$ cat src/rtl/lsu_wb_pkg.sv
// lsu_wb_pkg: shared definitions for the load/store Wishbone initiator.
//   - lsu_state_t : bus-sequencing states (IDLE, BUS, RECOVER)
//   - F3_*        : RISC-V load/store funct3 encodings
//   - LSU_TIMEOUT_CYCLES_DEFAULT : default ack wait limit, only meaningful
//     when the design is built with LSU_WB_TIMEOUT_EN defined
package lsu_wb_pkg;

  typedef enum logic [1:0] {
    ST_IDLE    = 2'd0,
    ST_BUS     = 2'd1,
    ST_RECOVER = 2'd2
  } lsu_state_t;

  localparam logic [2:0] F3_B  = 3'b000;
  localparam logic [2:0] F3_H  = 3'b001;
  localparam logic [2:0] F3_W  = 3'b010;
  localparam logic [2:0] F3_BU = 3'b100;
  localparam logic [2:0] F3_HU = 3'b101;

  localparam int LSU_TIMEOUT_CYCLES_DEFAULT = 16;

endpackage

$ cat src/rtl/lsu_align_check.sv
// lsu_align_check: combinational alignment check for one load/store request.
// Ports:
//   we         in  : 1 = store, 0 = load
//   funct3     in  : RISC-V funct3 of the access
//   addr_lsb   in  : two least-significant byte-address bits
//   misaligned out : 1 when the access does not sit on its natural boundary
module lsu_align_check
  import lsu_wb_pkg::*;
(
  input  logic       we,
  input  logic [2:0] funct3,
  input  logic [1:0] addr_lsb,
  output logic       misaligned
);

  // Loads size themselves from funct3[1:0] (the sign bit is irrelevant here),
  // so 10 and 11 both act as word. Stores only know sb/sh/sw, and every other
  // encoding is treated as a word store.
  always_comb begin
    misaligned = 1'b0;
    if (we) begin
      case (funct3)
        F3_B:    misaligned = 1'b0;
        F3_H:    misaligned = addr_lsb[0];
        default: misaligned = |addr_lsb;
      endcase
    end else begin
      case (funct3[1:0])
        2'b00:   misaligned = 1'b0;
        2'b01:   misaligned = addr_lsb[0];
        default: misaligned = |addr_lsb;
      endcase
    end
  end

endmodule

$ cat src/rtl/lsu_wb_master.sv
// lsu_wb_master: Wishbone initiator for the core's data-memory loads/stores.
// Accepts one request at a time, rejects misaligned ones without a bus cycle,
// otherwise runs a single Wishbone cycle and returns a one-cycle response.
// Optional feature macro: LSU_WB_TIMEOUT_EN -- when defined, a BUS cycle that
// sees no ack for TIMEOUT_CYCLES cycles is abandoned with an error response.
// Ports:
//   clk, rst                 : clock, synchronous active-high reset
//   req_valid_i/req_ready_o  : core request handshake
//   req_we_i, req_addr_i, req_wdata_i, req_funct3_i : request fields
//   resp_valid_o, resp_rdata_o, resp_err_o : completion pulse, load data, error
//   wb_cyc_o, wb_stb_o, wb_we_o, wb_adr_o, wb_dat_o, funct3_o : bus outputs
//   wb_dat_i, wb_ack_i       : responder read data (already extended) and ack
module lsu_wb_master
  import lsu_wb_pkg::*;
#(
  parameter int DATA_WIDTH     = 32,
  parameter int ADDR_WIDTH     = 7,
  parameter int TIMEOUT_CYCLES = LSU_TIMEOUT_CYCLES_DEFAULT
) (
  input  logic                  clk,
  input  logic                  rst,
  input  logic                  req_valid_i,
  output logic                  req_ready_o,
  input  logic                  req_we_i,
  input  logic [ADDR_WIDTH-1:0] req_addr_i,
  input  logic [DATA_WIDTH-1:0] req_wdata_i,
  input  logic [2:0]            req_funct3_i,
  output logic                  resp_valid_o,
  output logic [DATA_WIDTH-1:0] resp_rdata_o,
  output logic                  resp_err_o,
  output logic                  wb_cyc_o,
  output logic                  wb_stb_o,
  output logic                  wb_we_o,
  output logic [ADDR_WIDTH-1:0] wb_adr_o,
  output logic [DATA_WIDTH-1:0] wb_dat_o,
  output logic [2:0]            funct3_o,
  input  logic [DATA_WIDTH-1:0] wb_dat_i,
  input  logic                  wb_ack_i
);

  lsu_state_t            state_q, state_d;
  logic                  cyc_d, we_d;
  logic [ADDR_WIDTH-1:0] adr_d;
  logic [DATA_WIDTH-1:0] dat_d;
  logic [2:0]            f3_d;
  logic                  resp_valid_d, resp_err_d;
  logic [DATA_WIDTH-1:0] resp_rdata_d;
  logic                  misaligned;
  logic                  accept;
  logic                  tmo_hit;

  lsu_align_check u_align (
    .we        (req_we_i),
    .funct3    (req_funct3_i),
    .addr_lsb  (req_addr_i[1:0]),
    .misaligned(misaligned)
  );

  // Ready is held low while rst is asserted even though the state is IDLE.
  assign req_ready_o = (state_q == ST_IDLE) && !rst;
  assign accept      = req_valid_i && req_ready_o;
  assign wb_stb_o    = wb_cyc_o;

`ifdef LSU_WB_TIMEOUT_EN
  logic [7:0] tmo_cnt_q, tmo_cnt_d;
  // The counter holds the number of ack-less BUS cycles already completed,
  // so the limit fires on the TIMEOUT_CYCLES-th ack-less cycle.
  assign tmo_hit = (tmo_cnt_q == 8'(TIMEOUT_CYCLES - 1));

  always_ff @(posedge clk) begin
    if (rst) tmo_cnt_q <= 8'd0;
    else     tmo_cnt_q <= tmo_cnt_d;
  end
`else
  logic unused_timeout_cfg;
  assign unused_timeout_cfg = ^TIMEOUT_CYCLES;
  assign tmo_hit = 1'b0;
`endif

  // Bus outputs are zero everywhere except BUS, so every exit from BUS
  // clears them and the IDLE/RECOVER states just hold the cleared values.
  always_comb begin
    state_d      = state_q;
    cyc_d        = wb_cyc_o;
    we_d         = wb_we_o;
    adr_d        = wb_adr_o;
    dat_d        = wb_dat_o;
    f3_d         = funct3_o;
    resp_valid_d = 1'b0;
    resp_err_d   = 1'b0;
    resp_rdata_d = resp_rdata_o;
`ifdef LSU_WB_TIMEOUT_EN
    tmo_cnt_d    = tmo_cnt_q;
`endif
    case (state_q)
      ST_IDLE: begin
        if (accept) begin
          if (misaligned) begin
            state_d      = ST_RECOVER;
            resp_valid_d = 1'b1;
            resp_err_d   = 1'b1;
            resp_rdata_d = '0;
          end else begin
            state_d = ST_BUS;
            cyc_d   = 1'b1;
            we_d    = req_we_i;
            adr_d   = req_addr_i;
            dat_d   = req_wdata_i;
            f3_d    = req_funct3_i;
`ifdef LSU_WB_TIMEOUT_EN
            tmo_cnt_d = 8'd0;
`endif
          end
        end
      end
      ST_BUS: begin
        if (wb_ack_i || tmo_hit) begin
          state_d      = ST_RECOVER;
          resp_valid_d = 1'b1;
          resp_err_d   = !wb_ack_i;
          resp_rdata_d = (wb_ack_i && !wb_we_o) ? wb_dat_i : '0;
          cyc_d        = 1'b0;
          we_d         = 1'b0;
          adr_d        = '0;
          dat_d        = '0;
          f3_d         = '0;
        end
`ifdef LSU_WB_TIMEOUT_EN
        else begin
          tmo_cnt_d = tmo_cnt_q + 8'd1;
        end
`endif
      end
      // The responder's registered ack is still high here; it is ignored.
      ST_RECOVER: state_d = ST_IDLE;
      default: begin
        state_d = ST_IDLE;
        cyc_d   = 1'b0;
        we_d    = 1'b0;
        adr_d   = '0;
        dat_d   = '0;
        f3_d    = '0;
      end
    endcase
  end

  always_ff @(posedge clk) begin
    if (rst) begin
      state_q      <= ST_IDLE;
      wb_cyc_o     <= 1'b0;
      wb_we_o      <= 1'b0;
      wb_adr_o     <= '0;
      wb_dat_o     <= '0;
      funct3_o     <= '0;
      resp_valid_o <= 1'b0;
      resp_err_o   <= 1'b0;
      resp_rdata_o <= '0;
    end else begin
      state_q      <= state_d;
      wb_cyc_o     <= cyc_d;
      wb_we_o      <= we_d;
      wb_adr_o     <= adr_d;
      wb_dat_o     <= dat_d;
      funct3_o     <= f3_d;
      resp_valid_o <= resp_valid_d;
      resp_err_o   <= resp_err_d;
      resp_rdata_o <= resp_rdata_d;
    end
  end

endmodule

$ cat config.mk
export PLATFORM = ihp-sg13g2
export DESIGN_NAME = lsu_wb_master
export DESIGN_NICKNAME = d
export VERILOG_FILES = /design/src/rtl/lsu_wb_pkg.sv /design/src/rtl/lsu_align_check.sv /design/src/rtl/lsu_wb_master.sv
export SDC_FILE = /design/constraint.sdc
export NUM_CORES = 1
export LEC_CHECK = 0
export ABC_AREA = 1
export BUFFER_PORTS_ARGS = -buffer_cell sg13g2_buf_4
export CAP_MARGIN = 20
export CORE_MARGIN = 20
export CORE_UTILIZATION = 25
export CTS_BUF_LIST = sg13g2_buf_2 sg13g2_buf_4 sg13g2_buf_8
export DETAILED_ROUTE_END_ITERATION = 10
export GPL_TIMING_DRIVEN = 0
export PLACE_DENSITY_LB_ADDON = 0.05
export SLEW_MARGIN = 40
export SYNTH_ARGS = -nofsm -noshare
export SYNTH_HDL_FRONTEND = slang
export SYNTH_SLANG_ARGS = --single-unit
$ cat constraint.sdc
create_clock -name clk -period 0.9 [get_ports clk]
set_input_delay 0.09 -clock clk [delete_from_list [all_inputs] [get_ports clk]]
set_output_delay 0.09 -clock clk [all_outputs]
set_load 0.1 [all_outputs]
# ---- After elaboration in Yosys (flattened, before gate mapping)
# Index checks and enable logic that the tools add are counted.
dict set report op_classes {
  n_addsub 0
  n_mul 0
  div_mod_pow 0
  order_cmp 0
  n_eq_ne 8
  shifts 0
  mux 37
  bitwise 1
  n_reduce_logical 14
}
# cell count
set op_table {}
lappend op_table {{$mux 32} 7}
lappend op_table {{$pmux 32 s3} 1}
lappend op_table {{$pmux 32 s2} 1}
lappend op_table {{$mux 7} 3}
lappend op_table {{$pmux 7 s3} 1}
lappend op_table {{$mux 1} 10}
lappend op_table {{$mux 3} 3}
lappend op_table {{$pmux 3 s3} 1}
lappend op_table {{$ne 2x2->1 const B} 4}
lappend op_table {{$pmux 1 s2} 4}
lappend op_table {{$reduce_and 4->1} 2}
lappend op_table {{$mux 2} 3}
lappend op_table {{$pmux 1 s3} 2}
lappend op_table {{$eq 2x1->1 const B} 2}
lappend op_table {{$logic_not 2->1} 2}
lappend op_table {{$pmux 2 s2} 1}
lappend op_table {{$eq 3x1->1 const B} 1}
lappend op_table {{$logic_and 1x1->1} 3}
lappend op_table {{$logic_not 1->1} 3}
lappend op_table {{$logic_not 3->1} 1}
lappend op_table {{$eq 2x2->1 const B} 1}
lappend op_table {{$reduce_and 2->1} 1}
lappend op_table {{$reduce_bool 2->1} 1}
lappend op_table {{$reduce_or 2->1} 1}
lappend op_table {{$not 1->1} 1}
dict set report word_totals {
  register_bits 80
  latchBits 0
  mem_bits_rw 0
  mem_bits_ro 0
  output_inout_bits 80
  n_memories 0
}

# ---- Longest topological paths before layout
# Gate-level depths: netlist of the first run.
dict set report logic_depth {
  word_depth 6
  ltp_mapped 10
  mapped_depth_nobuf 9
}

# ---- Cells and area by module
# Synthesis of the first run repeated with hierarchy kept, for this count alone.
dict set report hier_totals {
  cells_unflattened 453
  area_unflattened_um2 6818.5
}
# mod n_inst cells_each area_per_inst_um2 seq_area_each_um2
set modules_own_cells {}
lappend modules_own_cells {lsu_wb_master 1 446 6767.7 3919.1}
lappend modules_own_cells {lsu_align_check 1 7 50.8 0.0}

# ---- Least setup slack after synthesis of the first run
# Ideal clock, no wire load.
dict set report synth_path {
  path_type {register to register}
  from {register wb_we_o}
  to {register resp_rdata_o[17]}
  setup_ns 0.126
  arrival_ns 0.892
  required_ns 0.774
  setup_slack_ns -0.119
  stages_incl_launch_ff 5
  cell_sequence {dfrbpq_1 nor2_1 buf_1 nand2_1 a21oi_1}
}
dict set report synth_between {
  elab_chain_cells 5
}
# item line_no
set synth_rtl {}
lappend synth_rtl {{from (decl)} lsu_wb_master.sv:33} ;# output logic wb_we_o,
lappend synth_rtl {{from (signal assigned)} lsu_wb_master.sv:161} ;# wb_we_o <= we_d;
lappend synth_rtl {{$logic_not 1->1} lsu_wb_master.sv:121} ;# resp_rdata_d = (wb_ack_i && !wb_we_o) ? wb_dat_i : '0;
lappend synth_rtl {{$logic_and 1x1->1} lsu_wb_master.sv:121}
lappend synth_rtl {{$mux 32} lsu_wb_master.sv:121}
lappend synth_rtl {{$mux 32} lsu_wb_master.sv:117} ;# if (wb_ack_i || tmo_hit) begin
lappend synth_rtl {{$pmux 32 s2} lsu_wb_master.sv:95} ;# case (state_q)
lappend synth_rtl {{to (signal assigned)} lsu_wb_master.sv:167} ;# resp_rdata_o <= resp_rdata_d;
lappend synth_rtl {{to (decl)} lsu_wb_master.sv:29} ;# output logic [DATA_WIDTH-1:0] resp_rdata_o,
# Every way passes these cells. The select of a mux whose other input is x is not followed.
# A chain may end at the register's enable or synchronous reset.

# ---- Final worst setup path of the first run
dict set report layout_path {
  from {register state_q[0]}
  to {register resp_rdata_o[6]}
}
dict set report layout_between {
  elab_chain_cells 5
  word_cells_on_any_way 10
  classes_between {eq/ne (4); mux (1); reduce/logical (5)}
}
# item line_no
set layout_rtl {}
lappend layout_rtl {{from (decl)} lsu_wb_master.sv:41} ;# lsu_state_t state_q, state_d;
lappend layout_rtl {{from (signal assigned)} lsu_wb_master.sv:159} ;# state_q <= state_d;
lappend layout_rtl {{$logic_not 2->1} {lsu_wb_master.sv:60, lsu_wb_master.sv:95}}
lappend layout_rtl {{$logic_and 1x1->1} lsu_wb_master.sv:60} ;# assign req_ready_o = (state_q == ST_IDLE) && !rst;
lappend layout_rtl {{$logic_and 1x1->1} lsu_wb_master.sv:61} ;# assign accept = req_valid_i && req_ready_o;
lappend layout_rtl {{$ne 2x2->1 (no source line)} -}
lappend layout_rtl {{$reduce_and 4->1 (no source line)} -}
# Several ways; a longest one is shown, not always the timed one.

==> results of run 1 <==
## where the power goes
part	total [mW]	switching, mW	internal, mW
sequential	5.26	0.0987	5.16
clock	2.73	1.04	1.69
combinational	2.92	1.67	1.26
## critical path, stage by stage (launching register included)
cell,delay [ps]
dfrbpq_2,200
nor2_2,90
buf_2,100
nand2_2,60
nor2_2,70
nand2_2,90
nand2_2,60
inv_4,60
buf_8,90
buf_16,80
nand2_2,30
a21oi_2,50
## how the worst max path moves through the flow
stage                                  startpoint  slack, ps                            to
after global placement    state_q[0]$_SDFFE_PP0P_       -290     wb_dat_o[23]$_SDFFE_PP0P_
after floorplan           state_q[0]$_SDFFE_PP0P_        -70      funct3_o[0]$_SDFFE_PP0P_
final                     state_q[0]$_SDFFE_PP0P_       -190  resp_rdata_o[6]$_SDFFE_PP0P_
after global routing      state_q[0]$_SDFFE_PP0P_       -250  resp_rdata_o[4]$_SDFFE_PP0P_
after detailed placement                      rst       -610      wb_dat_o[0]$_SDFFE_PP0P_
after CTS                 state_q[0]$_SDFFE_PP0P_       -230      wb_dat_o[6]$_SDFFE_PP0P_
## timing repair
| item | CTS | global route |
|---|---|---|
| setup buffers | 34 | 16 |
| pin swaps | 61 | 49 |
| resized for setup | 163 | 67 |
| endpoints found under the setup margin | 80 | 81 |
| hold endpoints to repair | 8 | 0 |
| hold buffers | 8 | 0 |
## metal layers
metal / track usage, % / up-vias / wire length [um]
Metal1: - / 2056 / -
Metal2: 15.3 / 1484 / 10600
Metal3: 10.7 / 27 / 9130
Metal4: 0 / 0 / 201
Metal5: 0 / - / 0
## cells by family after synthesis
logic type | Yosys count
AND/OR/NAND/NOR | 269
flip-flops | 80
buffers and inverters | 55
AO/OA/AOI/OAI | 35
other | 1
## final cells by class
cell class              instances  area (sq um)
inverters                      27           161
fillers                      1678         14500
multi-input cells             304          2930
flip-flops and latches         80          3920
clock buffers                  32           537
tie cells                      80           581
repair buffers                236          3790
plain buffers                  28           523
## metrics by stage
| stage | setup slack, ps | TNS [ps] | power, mW |
|---|---|---|---|
| 3_5_place_dp | -607 | -35440 | 7.54 |
| 5_1_grt | -250 | -16900 | 11.3 |
| 2_1_floorplan | -73.4 | -3470 | 6.75 |
| 4_1_cts | -229 | -15250 | 10.7 |
| 3_3_place_gp | -287 | -19840 | 7.47 |
| 6_report | -192 | -12440 | 10.9 |
## flip-flops by register name (all words and copies together), names as in the netlist
signal	cells
wb_we_o	1
wb_adr_o	7
funct3_o	3
resp_valid_o	1
resp_err_o	1
state_q	2
wb_cyc_o	1
resp_rdata_o	32
wb_dat_o	32
## layout by cell type (no fill, tap or decap)
master	n
buf_16	16
buf_2	35
nor2_1	11
inv_1	23
nand4_1	2
nand2_1	94
dlygate4sd3_1	8
buf_4	161
a21oi_2	24
or2_1	1
dfrbpq_2	3
a21oi_1	9
nor2b_1	4
nor2_2	12
nand2_2	86
nand3_1	44
tiehi	80
nor2b_2	13
inv_2	2
buf_8	48
inv_4	2
buf_1	28
nor3_1	1
o21ai_1	2
dfrbpq_1	77
nand2b_1	1
==> impl_metrics.py, run 1 <==
metrics = {
    "sta": {
        "worst_pin_slew_ps": 263,
        "post-route-min-period_ps": 1090,
        "rsz0062_at_grt": "true",
        "hold_viol_final": 0,
        "slew_viol_final": 0,
        "setup_viol": 80,
        "min_period_over_period_pct": 121,
        "whs_ps": 20.8,
        "fmax_ghz": 0.916,
        "finalWorstSetupSlack_ps": -192,
        "fanout_violations": 1,
        "timing.slew.headroom_pct": 89.5,
        "skew_ps": 5.50,
    },
    "final_layout": {
        "final_area_sq_um": 12400,
        "drive_above_1_share_pct": 51.1,
        "insertedDiodeCount": 0,
        "area_growth_syn_to_layout_pct": 80.5,
        "finalNetCount": 853,
        "layout.cells.non_filler": 787,
        "final_util_pct": 46.2,
    },
    "critical_path": {
        "worstSetupEndpointType": "register",
        "r2r_slack_ps": -190,
        "cp_data_arrival_time_ps": 1200,
        "crit_type": "register to register",
        "r2r_cells": 11,
        "critPathMaxFanout": 8,
        "worstPathRequired_ps": 1010,
        "reg2reg_to": "resp_rdata_o[6]$_SDFFE_PP0P_",
        "critPathLaunchType": "register",
        "r2r-start": "state_q[0]$_SDFFE_PP0P_",
    },
    "synthesis": {
        "avgSynthCellArea_sq_um": 15.7,
        "synthFlopType": "dfrbpq_1",
        "synth-simple-area-share_pct": 32.1,
        "synth_cell_types": 22,
        "yosys.area.top_type": "dfrbpq_1",
        "yosysMostFrequentCell": "nand2_1",
        "synth_comb_area_leader": "simple AND/OR/NAND/NOR gates",
        "synth_top_area_share_pct": 56.9,
        "yosys-mux-area-fraction_pct": 0,
        "synth_xor_area_share_pct": 0,
        "ys_ff_latch": 80,
        "ys_top_cells_by_count": "nand2_1, dfrbpq_1, nand3_1",
        "synth.area.top_cells": "dfrbpq_1, nand2_1, nand3_1",
        "syn-instance-count": 440,
        "ys_seq_area_share_pct": 56.9,
        "syn_area_sq_um": 6890,
        "yosys_warnings": 1,
        "synth_compound_area_share_pct": 4.69,
    },
    "route": {
        "postRouteAntennaNets": 0,
        "wl_um": 19900,
        "drt-initial-drc-count": 102,
        "avgViaCountPerCell": 4.53,
        "drt-wirelength-per-cell_um": 25.3,
        "drc": 0,
        "num_vias": 3567,
        "firstDrtPassIters": 4,
    },
    "placed_design": {
        "dp_hpwl_um": 15700,
        "place_inst": 704,
        "io_buffers": 157,
        "placed_cell_area_sq_um": 9970,
        "place.gp.congestion": 0.558,
    },
    "worst_hold_path": {
        "hold_depth": 3,
        "hp-class": "primary input to register",
        "hold_path_end": "resp_rdata_o[21]$_SDFFE_PP0P_",
        "hp-start": "wb_dat_i[21]",
    },
    "power": {
        "p_per_area_nw_per_um2": 877,
        "leakagePower_nw": 1010,
        "vdd_drop_max_uv": 15400,
    },
    "clocking": {
        "root_buffer": "buf_8",
        "cts_made_buffers": 17,
        "clk_pin_slew_ps": 30,
        "cts_buffer_depth": 2,
        "cts_tree": "done",
        "cts.sinks": 80,
        "htree_levels": 4,
        "insertion_delay_ps": 230,
    },
    "floorplan": {
        "core-area_sq_um": 26900,
        "tap_cells": 0,
        "io_pins": 159,
        "die_w_um": 206,
        "start_util_pct": 25.6,
        "fp-row-count": 43,
        "die_area_sq_um": 42500,
        "die_y_um": 206,
    },
    "global_route": {
        "grt_pass1_vias": 4000,
        "grt_first_pass_wirelength_um": 29100,
        "track_usage_pct": 6.37,
        "antenna_found_initial": 0,
        "grt_max_degree": 17,
        "grt-ovfl-total": 0,
    },
    "run_status": {
        "status": "finished, violations left",
        "violations": "max-fanout violations, negative setup slack",
    },
    "run": {
        "maxCapViolCount": 0,
    },
}
Note: power is estimated with default switching activity, not from simulation.
==> run 2: changes to the inputs <==
--- a/config.mk
+++ b/config.mk
@@ -12,7 +12,6 @@
 export CORE_UTILIZATION = 25
 export CTS_BUF_LIST = sg13g2_buf_2 sg13g2_buf_4 sg13g2_buf_8
 export DETAILED_ROUTE_END_ITERATION = 10
-export GPL_TIMING_DRIVEN = 0
 export PLACE_DENSITY_LB_ADDON = 0.05
 export SLEW_MARGIN = 40
 export SYNTH_ARGS = -nofsm -noshare
==> run 2 against run 1 <==
Against the previous run: the run still ends with max-fanout violations, negative setup slack unresolved; die area unchanged; global-route usage decreased by 0.49 points; clock skew decreased by 3.0 ps; fmax increased by 7.4%; largest cell class is now sequential cells; largest power group unchanged; highest routed layer unchanged.
==> impl_metrics.py, run 2 (same netlist as run 1, synthesis figures left out) <==
metrics = {
    "global_route": {
        "track_usage_pct": 5.88,
        "grt_pass1_vias": 3955,
        "grt_max_degree": 17,
        "grt-ovfl-total": 0,
        "antenna_found_initial": 0,
        "grt_first_pass_wirelength_um": 27300,
    },
    "sta": {
        "post-route-min-period_ps": 1020,
        "timing.slew.headroom_pct": 89.9,
        "hold_viol_final": 0,
        "rsz0062_at_grt": "true",
        "min_period_over_period_pct": 113,
        "worst_pin_slew_ps": 254,
        "slew_viol_final": 0,
        "finalWorstSetupSlack_ps": -117,
        "fmax_ghz": 0.984,
        "fanout_violations": 1,
        "setup_tns_ps": -6520,
        "setup_viol": 79,
        "skew_ps": 2.52,
    },
    "final_layout": {
        "finalNetCount": 835,
        "insertedDiodeCount": 0,
        "area_growth_syn_to_layout_pct": 69.4,
        "reg.largest.list": "resp_rdata_o x32, wb_dat_o x32, wb_adr_o x7",
        "drive_above_1_share_pct": 44.1,
        "layout_common_cells": "buf_4, nand2_1, tiehi",
        "final_common_cell": "buf_4",
        "final_util_pct": 43.4,
    },
    "power": {
        "power_frac_comb_pct": 24.9,
        "vdd_drop_max_uv": 17600,
        "internal_power_mw": 7.91,
        "switchingPower_mw": 2.68,
        "seqPwrFrac_pct": 49.7,
        "leakagePower_nw": 1040,
        "p_per_area_nw_per_um2": 908,
        "power.share.clock_pct": 25.5,
        "switching_share_pct": 25.3,
    },
    "route": {
        "metal4WireLength_um": 26,
        "drc": 0,
        "drt-initial-drc-count": 100,
        "avgViaCountPerCell": 4.51,
        "drt-wirelength-per-cell_um": 23.7,
        "metal2Wirelength_um": 9660,
        "firstDrtPassIters": 4,
        "wl_um": 18200,
        "route.metal3.wl_um": 8560,
        "num_vias": 3469,
        "postRouteAntennaNets": 0,
    },
    "critical_path": {
        "cp_data_arrival_time_ps": 1120,
        "worstSetupEndpointType": "register",
        "cp_slowest_cell": "dfrbpq_2",
        "critPathBufInv": 4,
        "critPathMaxFanout": 8,
        "critPathTopFamily": "simple AND/OR/NAND/NOR gates",
        "crit_chain": "nor2_2 -> buf_2 -> nand2_2 -> nor2_2 -> nand2_2 -> nand2_2 -> inv_4 -> buf_8 -> buf_8 -> nand2_1 -> a21oi_1",
        "max_stage_delay_ps": 190,
        "worstPathRequired_ps": 1010,
        "critPathLaunchType": "register",
        "worst_path_most_repeated_cell": "nand2_2",
        "crit_type": "register to register",
    },
    "floorplan": {
        "core-area_sq_um": 26900,
        "tap_cells": 0,
        "die_y_um": 206,
        "start_util_pct": 25.6,
        "io_pins": 159,
        "fp-row-count": 43,
        "die_w_um": 206,
        "die_area_sq_um": 42500,
    },
    "clocking": {
        "clk_pin_slew_ps": 30,
        "cts_buffer_depth": 2,
        "cts_made_buffers": 17,
        "root_buffer": "buf_8",
        "insertion_delay_ps": 230,
        "cts_tree": "done",
        "cts.sinks": 80,
        "htree_levels": 4,
    },
    "run": {
        "maxCapViolCount": 0,
    },
    "placed_design": {
        "io_buffers": 158,
        "dp_hpwl_um": 14800,
        "post-place-ws_ps": -180,
        "place.gp.congestion": 0.550,
    },
    "worst_hold_path": {
        "hp-class": "primary input to register",
    },
    "run_status": {
        "status": "finished, violations left",
        "violations": "max-fanout violations, negative setup slack",
    },
}
==> run 2: changes by cell type in the layout (fill, tap and decap cells not counted), sizes merged <==
cell         previous run  this run
buf                   288       277
dlygate4sd3             8         1
==> run 2: routing by layer <==
layer | vias to the layer above | track usage, % | share of wire, %
Metal5 | - | 0 | 0
Metal4 | 0 | 0 | 0.14
Metal3 | 8 | 10.1 | 47
Metal2 | 1450 | 13.8 | 53
Metal1 | 2011 | - | -
==> run 2: area by class of cell <==
cell class                 count  area, sq um
multi-input combinational    304         2730
timing repair buffer         246         3740
clock buffer                  32          537
fill                        1699        15200
inverter                      27          165
tie                           80          581
sequential                    80         3920
==> run 2: what timing repair did <==
action,4_1_cts,5_1_grt
endpoints found under the setup margin,80,80
hold buffers,0,1
pin swaps,12,6
hold endpoints to repair,0,1
setup buffers,5,6
resized for setup,44,59
==> run 2: power by group through the flow <==
stage,Sequential [mW],Combinational [mW],Clock (mW)
global placement,5.31,2.36,0
global route,5.28,2.80,2.96
finish,5.26,2.64,2.70
floorplan,6.13,0.620,0
detailed placement,5.31,2.36,0
CTS,5.26,2.51,2.81
==> run 2: tightest hold or removal path, delay by kind of cell <==
family / cells / cell delay [ps]
simple gates: 2 / 80
buf+inv: 1 / 60
==> run 2: stage by stage <==
stage / hold WS [ps] / total power [mW] / instance area (sq um) / instances
2_1_floorplan: 197 / 6.75 / 7490 / 519
3_3_place_gp: 264 / 7.66 / 10400 / 725
3_5_place_dp: 266 / 7.67 / 10400 / 725
4_1_cts: 7.01 / 10.6 / 11300 / 762
5_1_grt: 2.54 / 11.0 / 11700 / 769
6_report: 26.8 / 10.6 / 11700 / 769
==> run 2: final timing paths <==
path,start,slack [ps],depth (start not counted),end
min reg2reg,wb_dat_o[14]$_SDFFE_PP0P_,290,2,wb_dat_o[14]$_SDFFE_PP0P_
min,req_wdata_i[5],30,3,wb_dat_o[5]$_SDFFE_PP0P_
max reg2reg,state_q[1]$_SDFFE_PP0P_,-120,11,resp_rdata_o[0]$_SDFFE_PP0P_
max,state_q[1]$_SDFFE_PP0P_,-120,11,resp_rdata_o[0]$_SDFFE_PP0P_
